===== src/rtl/booth_radix4_multiplier_if.sv =====
// Operand/result bundle for the radix-4 Booth multiplier.
// The master side supplies operands and the start request; the slave side
// (the multiplier) returns the product and its busy/done status.
interface booth_radix4_multiplier_if #(
  parameter int size = 8
);
  logic              start;
  logic              signed_mode;
  logic [size-1:0]   A;
  logic [size-1:0]   B;
  logic [2*size-1:0] S;
  logic              busy;
  logic              done;

  modport master (
    output start, signed_mode, A, B,
    input  S, busy, done
  );

  modport slave (
    input  start, signed_mode, A, B,
    output S, busy, done
  );
endinterface


===== src/rtl/booth_radix4_multiplier.sv =====
// Sequential radix-4 (modified Booth) multiplier with built-in controller.
// Operands are extended to an even internal width W so that signed and
// unsigned products share one datapath; two multiplier bits are retired per
// CALC cycle, and the accumulator carries two guard bits so that +/-2M can
// never overflow it.
module booth_radix4_multiplier #(
  parameter int size = 8
) (
  input logic CLOCK,
  input logic RESET,
  booth_radix4_multiplier_if.slave mul
);

  localparam int W  = (size % 2 == 0) ? size + 2 : size + 1;
  localparam int N  = W / 2;
  localparam int CW = $clog2(N + 1);

  typedef enum logic [1:0] {
    IDLE,
    CALC,
    DONE
  } state_t;

  state_t state;
  state_t state_next;

  logic [W-1:0]      m;
  logic [W+1:0]      hi;
  logic [W-1:0]      lo;
  logic              x;
  logic [CW-1:0]     cnt;
  logic [2*size-1:0] result;

  logic [W-1:0]      a_ext;
  logic [W-1:0]      b_ext;
  logic [W+1:0]      m_ext;
  logic [W+1:0]      pp;
  logic [W+1:0]      t;
  logic [W+1:0]      hi_next;
  logic [W-1:0]      lo_next;
  logic              x_next;
  logic [2*size-1:0] product_low;

  // Operand extension: replicate the sign bit only in signed mode.
  assign a_ext = {{(W-size){mul.signed_mode & mul.A[size-1]}}, mul.A};
  assign b_ext = {{(W-size){mul.signed_mode & mul.B[size-1]}}, mul.B};

  // State register; reset always returns to IDLE, aborting any product.
  always_ff @(posedge CLOCK) begin
    if (RESET) state <= IDLE;
    else       state <= state_next;
  end

  // Next-state logic: accept start only in IDLE, finish after N steps.
  always_comb begin
    state_next = state;
    case (state)
      IDLE:    if (mul.start) state_next = CALC;
      CALC:    if (cnt == CW'(1)) state_next = DONE;
      DONE:    state_next = IDLE;
      default: state_next = IDLE;
    endcase
  end

  // Booth recoding of {LO[1:0], X}, accumulate, then shift right by two.
  always_comb begin
    m_ext = {{2{m[W-1]}}, m};
    pp    = '0;
    case ({lo[1:0], x})
      3'b001, 3'b010: pp = m_ext;
      3'b011:         pp = m_ext << 1;
      3'b100:         pp = -(m_ext << 1);
      3'b101, 3'b110: pp = -m_ext;
      default:        pp = '0;
    endcase
    t           = hi + pp;
    hi_next     = {{2{t[W+1]}}, t[W+1:2]};
    lo_next     = {t[1:0], lo[W-1:2]};
    x_next      = lo[1];
    product_low = (2*size)'({hi_next, lo_next});
  end

  // Datapath registers: capture in IDLE, iterate in CALC, publish on the last step.
  always_ff @(posedge CLOCK) begin
    if (RESET) begin
      m      <= '0;
      hi     <= '0;
      lo     <= '0;
      x      <= 1'b0;
      cnt    <= '0;
      result <= '0;
    end else begin
      case (state)
        IDLE: begin
          if (mul.start) begin
            m   <= b_ext;
            lo  <= a_ext;
            hi  <= '0;
            x   <= 1'b0;
            cnt <= CW'(N);
          end
        end
        CALC: begin
          hi  <= hi_next;
          lo  <= lo_next;
          x   <= x_next;
          cnt <= cnt - CW'(1);
          if (cnt == CW'(1)) result <= product_low;
        end
        default: ;
      endcase
    end
  end

  assign mul.S    = result;
  assign mul.busy = (state != IDLE);
  assign mul.done = (state == DONE);

endmodule


===== src/flat_wrapper.sv =====
// flat-port wrapper written by rule: the top's interface ports become plain ports
module booth_radix4_multiplier_flat 
#(
  parameter int size = 8
)
  (CLOCK, RESET, mul_start, mul_signed_mode, mul_A, mul_B, mul_S, mul_busy, mul_done);
  booth_radix4_multiplier_if #(.size(size)) mul_i ();
  input logic CLOCK;
  input logic RESET;
  input wire logic [$bits(mul_i.start)-1:0] mul_start;
  input wire logic [$bits(mul_i.signed_mode)-1:0] mul_signed_mode;
  input wire logic [$bits(mul_i.A)-1:0] mul_A;
  input wire logic [$bits(mul_i.B)-1:0] mul_B;
  output wire logic [$bits(mul_i.S)-1:0] mul_S;
  output wire logic [$bits(mul_i.busy)-1:0] mul_busy;
  output wire logic [$bits(mul_i.done)-1:0] mul_done;
  assign mul_i.start = mul_start;
  assign mul_i.signed_mode = mul_signed_mode;
  assign mul_i.A = mul_A;
  assign mul_i.B = mul_B;
  assign mul_S = mul_i.S;
  assign mul_busy = mul_i.busy;
  assign mul_done = mul_i.done;
  booth_radix4_multiplier #(.size(size)) u_core (.CLOCK(CLOCK), .RESET(RESET), .mul(mul_i));
endmodule

===== config.mk =====
export PLATFORM = ihp-sg13g2
export DESIGN_NAME = booth_radix4_multiplier_flat
export DESIGN_NICKNAME = d
export VERILOG_FILES = /design/src/rtl/booth_radix4_multiplier_if.sv /design/src/rtl/booth_radix4_multiplier.sv /design/src/flat_wrapper.sv
export SDC_FILE = /design/constraint.sdc
export NUM_CORES = 1
export LEC_CHECK = 0
export BUFFER_PORTS_ARGS = -buffer_cell sg13g2_buf_2
export CORE_MARGIN = 20
export CORE_UTILIZATION = 30
export CTS_BUF_LIST = sg13g2_buf_4 sg13g2_buf_8 sg13g2_buf_16
export DETAILED_ROUTE_END_ITERATION = 8
export MAX_ROUTING_LAYER = Metal4
export PLACE_DENSITY_LB_ADDON = 0.1
export SYNTH_ARGS = -nofsm -noshare
export SYNTH_HDL_FRONTEND = slang
export SYNTH_SLANG_ARGS = --single-unit

===== constraint.sdc =====
create_clock -name CLOCK -period 3.6 [get_ports CLOCK]
set_clock_uncertainty 0.1 [all_clocks]
set_input_delay 0.9 -clock CLOCK [delete_from_list [all_inputs] [get_ports CLOCK]]
set_output_delay 0.9 -clock CLOCK [all_outputs]
set_load 0.005 [all_outputs]

[Word-level counts from Yosys, hierarchy flattened]
Index checks and enable logic that the tools add are counted.
Word-level totals
  memories: 0
  bits in read-only memories: 0
  bits in latches: 0
  flip-flop bits (word level): 53
  RAM bits: 0
  input port bits: 20
Operators by class
  multipliers: 0
  $add $sub $neg: 4
  reductions and logical operators: 9
  muxes and demuxes: 12
  div/mod/pow operators: 0
  bitwise logic cells: 2
  shifts and indexed selects: 0
  eq/ne operators: 11
  order comparisons: 0
Operator list (number)
  $pmux W12 S4: 1
  $neg A12 Y12: 2
  $pmux W12 S2: 1
  $pmux W10 S2: 1
  $add A12 B12 Y12: 1
  $mux W12: 1
  $mux W10: 1
  $eq A3 B3 Y1 const B: 3
  $reduce_and A2 Y1: 4
  $eq A3 B1 Y1 const B: 2
  $eq A3 B2 Y1 const B: 2
  $pmux W3 S2: 1
  $mux W2: 2
  $pmux W2 S2: 1
  $reduce_bool A2 Y1: 2
  $reduce_or A2 Y1: 2
  $mux W3: 1
  $sub A3 B1 Y3 const B: 1
  $and A1 B1 Y1: 2
  $eq A2 B1 Y1 const B: 1
  $eq A2 B2 Y1 const B: 1
  $logic_not A2 Y1: 1
  $ne A2 B1 Y1 const B: 1
  $ne A2 B2 Y1 const B: 1
  other kinds (2): 2

[Logic depth before layout (Yosys ltp)]
  depth after elaboration: 5
  gate-level depth with buffers: 15
  mapped depth without buffers: 12

[Least setup slack after synthesis]
Ideal clock, no wire load.
  path type: reg-to-reg
  start: register u_core.x
  end: register u_core.hi[7]
  arrival time: 1.853 ns
  path buffers: 2
  required time: 3.380 ns
  stages on the path, launching flop included: 15
  setup time: 0.120 ns
  slack: 1.527 ns
  period minus slack after synthesis: 2.073 ns
  cell sequence: dfrbpq_1 -> buf_8 -> xor2_1 -> nand3_1 -> o21ai_1 -> a21o_1 -> nand3b_1 -> a21oi_2 -> a221oi_1 -> a221oi_1 -> nand3b_1 -> buf_4 -> mux2_2 -> or4_1 -> nand3_1
Between the ends
  longest elaborated chain between the ends: 5
  elaborated cells between the ends (all ways): 11
  classes of those cells: add/sub: 1; eq/ne: 6; mux: 2; reduce/logical: 2
Ends and longest elaborated chain
  from (decl): RTL line booth_radix4_multiplier.sv:30  | logic x;
  from (signal assigned): RTL line booth_radix4_multiplier.sv:106  | x <= x_next;
  $eq A3 B3 Y1 (tied with other cells): RTL line booth_radix4_multiplier.sv:69  | case ({lo[1:0], x})
  $reduce_or A2 Y1: RTL line booth_radix4_multiplier.sv:69
  $pmux W12 S4 (*): RTL line booth_radix4_multiplier.sv:69
  $add A12 B12 Y12 (*): RTL line booth_radix4_multiplier.sv:76  | t = hi + pp;
  $pmux W12 S2 (*): RTL line booth_radix4_multiplier.sv:93  | case (state)
  to (signal assigned): RTL line booth_radix4_multiplier.sv:104  | hi <= hi_next;
  to (decl): RTL line booth_radix4_multiplier.sv:28  | logic [W+1:0] hi;
Every way passes the cells marked *; elsewhere a longest branch is shown, timed or not.
A chain may end at the register's enable or synchronous reset.

[Worst setup path in the final report]
  start: register u_core.lo[0]
  end: register u_core.hi[7]
Between the ends
  longest elaborated chain between the ends: 5
  elaborated cells between the ends (all ways): 11
  classes of those cells: add/sub: 1; eq/ne: 6; mux: 2; reduce/logical: 2
Ends and longest elaborated chain
  from (decl): RTL line booth_radix4_multiplier.sv:29  | logic [W-1:0] lo;
  from (signal assigned): RTL line booth_radix4_multiplier.sv:97  | lo <= a_ext;
  from (signal assigned): RTL line booth_radix4_multiplier.sv:105  | lo <= lo_next;
  $eq A3 B3 Y1 (tied with other cells): RTL line booth_radix4_multiplier.sv:69
  $reduce_or A2 Y1: RTL line booth_radix4_multiplier.sv:69
  $pmux W12 S4 (*): RTL line booth_radix4_multiplier.sv:69
  $add A12 B12 Y12 (*): RTL line booth_radix4_multiplier.sv:76
  $pmux W12 S2 (*): RTL line booth_radix4_multiplier.sv:93
Marked as above.

==> metrics.txt <==
# rows=36; biggest area consumer among synthesized cells=dfrbpq_1; CTS Sinks=50; CTS root buffer=buf_8; via count=3035; Core Footprint=0.0192 sq mm; CP cell instances=buf_1 > buf_1 > buf_1 > nor2b_1 > a21oi_1 > o21ai_1 > mux2_1 > or2_1 > a221oi_1 > a221oi_1 > nand3b_1 > mux2_2 > or4_1 > nand3_1; Yosys top cell area share=0.407; post-cts sizing count=0; Clk pwr share=0.259; Worst VDD drop=between 0.002 and 0.003 V; max cap viols=0; max-fanout violation count=0; Final Hold Vio Count=0; I/O Pins=38; Ys Warns=1; initial detailed-routing violation count=141; GRT Util Overall=0.0703; vias in the first global route=3161; Min Clock Period, post-route=2410 ps; Clock Tree Buf Depth=2; Initial Util=0.314; First-pass DRT Iterations=4; Seq pwr share=0.603; Post-Place Cells=approximately 520; Power Internal=1.05 mW; max_slew headroom=0.799; vias per cell=5.64; CP max stage delay=250 ps; Clock Latency Late Sink=180 ps; routed wire length=12100 um; fin crit share=0.670; die area=0.0330 sq mm; library cells used by synthesis=33; Worst EP arrival=approximately 2400 ps; Metal4 Routed Length=128 um; RD Place Congestion=0.621; count leader, synth=nand2_1; share of cells above drive strength 1=0.0967; largest fanout on the critical path=8; fmax=414 MHz; diode count=0; grt ovf=0; setup repair bufs after CTS=0; Crit. End Element=flop; Setup violations, final=0; port bufs=37; Post-Place Cell Area=0.00663 sq mm; CP Launch Type=flop; synth top area cells=dfrbpq_1 (41%), a21oi_1 (8.7%), nand2_1 (8.6%), nor2_1 (5.3%), xnor2_1 (4.3%); sequential fraction of the synthesis area=0.407; synth-to-layout area growth=14.2%; CP Class=reg2reg; Comb pwr share=0.138; Vert. Die Dim=about 180 um; P per Cell Area=194 mW/mm^2; switching part of the total=0.215; routed length on Metal3=about 5400 um; Slew @ Worst Pin=504 ps; outcome=finished, final reports clean; nets@finish=554; Primary FF master, synth=dfrbpq_1; Worst EP required=3550 ps; setup TNS=0 ps; Finished Layout Cells=538; RSZ-0062 raised after global routing=false; # Taps=0; Crit path max-delay family=simple AND/OR/NAND/NOR gates; worst hold path class=reg2reg; CP bufs+invs=3; fin. max-slew vios=0; # DRC=0; Detailed Place HPWL=about 9700 um; LEAKAGE=~780 nW; Max H-tree Level=3; Seq cells post-synth=50; Worst path slowest cell=a221oi_1; CTS Buf Count=9; largest net degree at the start of global routing=9; DRT Metal2 WL=6660 um; Post-Syn Area=0.00603 sq mm; first-pass GRT wire length=19700 um; final instance area=0.00688 sq mm; initial antenna violation count=0; syn avg cell area=between 10 and 15 sq um; list of most frequent post-synthesis cells=nand2_1 (71), a21oi_1 (58), dfrbpq_1 (50), nor2_1 (44), o21ai_1 (25); FILL cells=1299; Chip Width=182 um; Psw=between 0.2 and 0.3 mW; Design Power=1.33 mW; Clock Pin Slew Worst Setup and Hold Paths=~30 ps; cells after synthesis=439; CTS tree=done; Routed Antenna Nets=0; detailed-route wire length per cell=22.6 um; hold_buf cts=0; most used cell, CP=buf_1
## cells in the final DEF (no fill, tap or decap), types with 6 or more instances in the layout
cell	count
xor2_1	6
nand2_1	71
nand3_1	15
xnor2_1	18
nor3_1	9
a21o_1	8
nand2b_1	12
inv_1	26
buf_1	34
buf_8	9
nor2_1	44
a22oi_1	13
a21oi_1	58
dfrbpq_1	50
tiehi	50
a221oi_1	10
and2_1	11
buf_2	38
o21ai_1	25
## worst paths after layout
path / start / end / slack, ps / depth (start not counted)
hold reg to reg: u_core.mul.S[0] / u_core.mul.S[0] / 200 / 2
hold / removal: u_core.mul.S[0] / u_core.mul.S[0] / 200 / 2
setup / recovery: u_core.lo[0] / u_core.hi[7] / 1190 / 14
setup reg to reg: u_core.lo[0] / u_core.hi[7] / 1190 / 14
## power groups by stage
stage	clock, mW	combinational [mW]	sequential, mW
finish	0.345	0.184	0.805
global route	0.376	0.210	0.808
CTS	0.359	0.186	0.805
detailed placement	0	0.185	0.813
global placement	0	0.185	0.812
floorplan	0	0.148	0.803
## layout make-up
class / count / area (sq um) / share of cell area
Clock buffer: 9 / 212 / 0.0309
Clock inverter: 6 / 32.7 / 0.00475
Inverter: 21 / 116 / 0.0169
Multi-Input combinational cell: 330 / 3110 / 0.453
Sequential cell: 50 / 2450 / 0.356
Tie cell: 50 / 363 / 0.0528
Timing Repair Buffer: 72 / 591 / 0.0860
## stage by stage
step,worst slack [ps],hold slack [ps],utilization
floorplan,1530,182,-
global placement,1200,193,0.345
detailed placement,1170,197,0.345
CTS,1150,206,0.358
global route,958,223,0.358
finish,1190,200,0.358
## routing by layer
| metal | up-vias | share of wire | GRT usage |
|---|---|---|---|
| Metal5 | - | 0 | - |
| Metal3 | 40 | 0.44 | 0.0818 |
| Metal2 | 1330 | 0.55 | 0.126 |
| Metal1 | 1665 | - | - |
| Metal4 | 0 | 0.011 | 0 |
## state kept, by name, indices dropped and copies added (netlist names)
| signal | cells |
|---|---|
| u_core.cnt | 3 |
| u_core.state | 2 |
| u_core.hi | 9 |
| u_core.mul.S | 16 |
| u_core.m | 9 |
| u_core.x | 1 |
| u_core.lo | 10 |
## worst min-delay path: cells and delay by family, from the launching register on
family | cells | cell delay [ps]
flops | 1 | 180
simple gates | 1 | 30
compound gates | 1 | 50
## kinds of logic (layout without fill, tap and decap cells)
logic type	count (synthesis)	in the layout	share of synthesized area
and+or+nand+nor	188	188	0.258
DFF	50	50	0.407
AOI/OAI and AO/OA	116	116	0.194
muxes	2	2	0.00632
other	1	50	0.00120
xor gates and xnor gates	24	24	0.0578
buffers and inverters	58	108	0.0756
(Power assumes the default switching activity.)
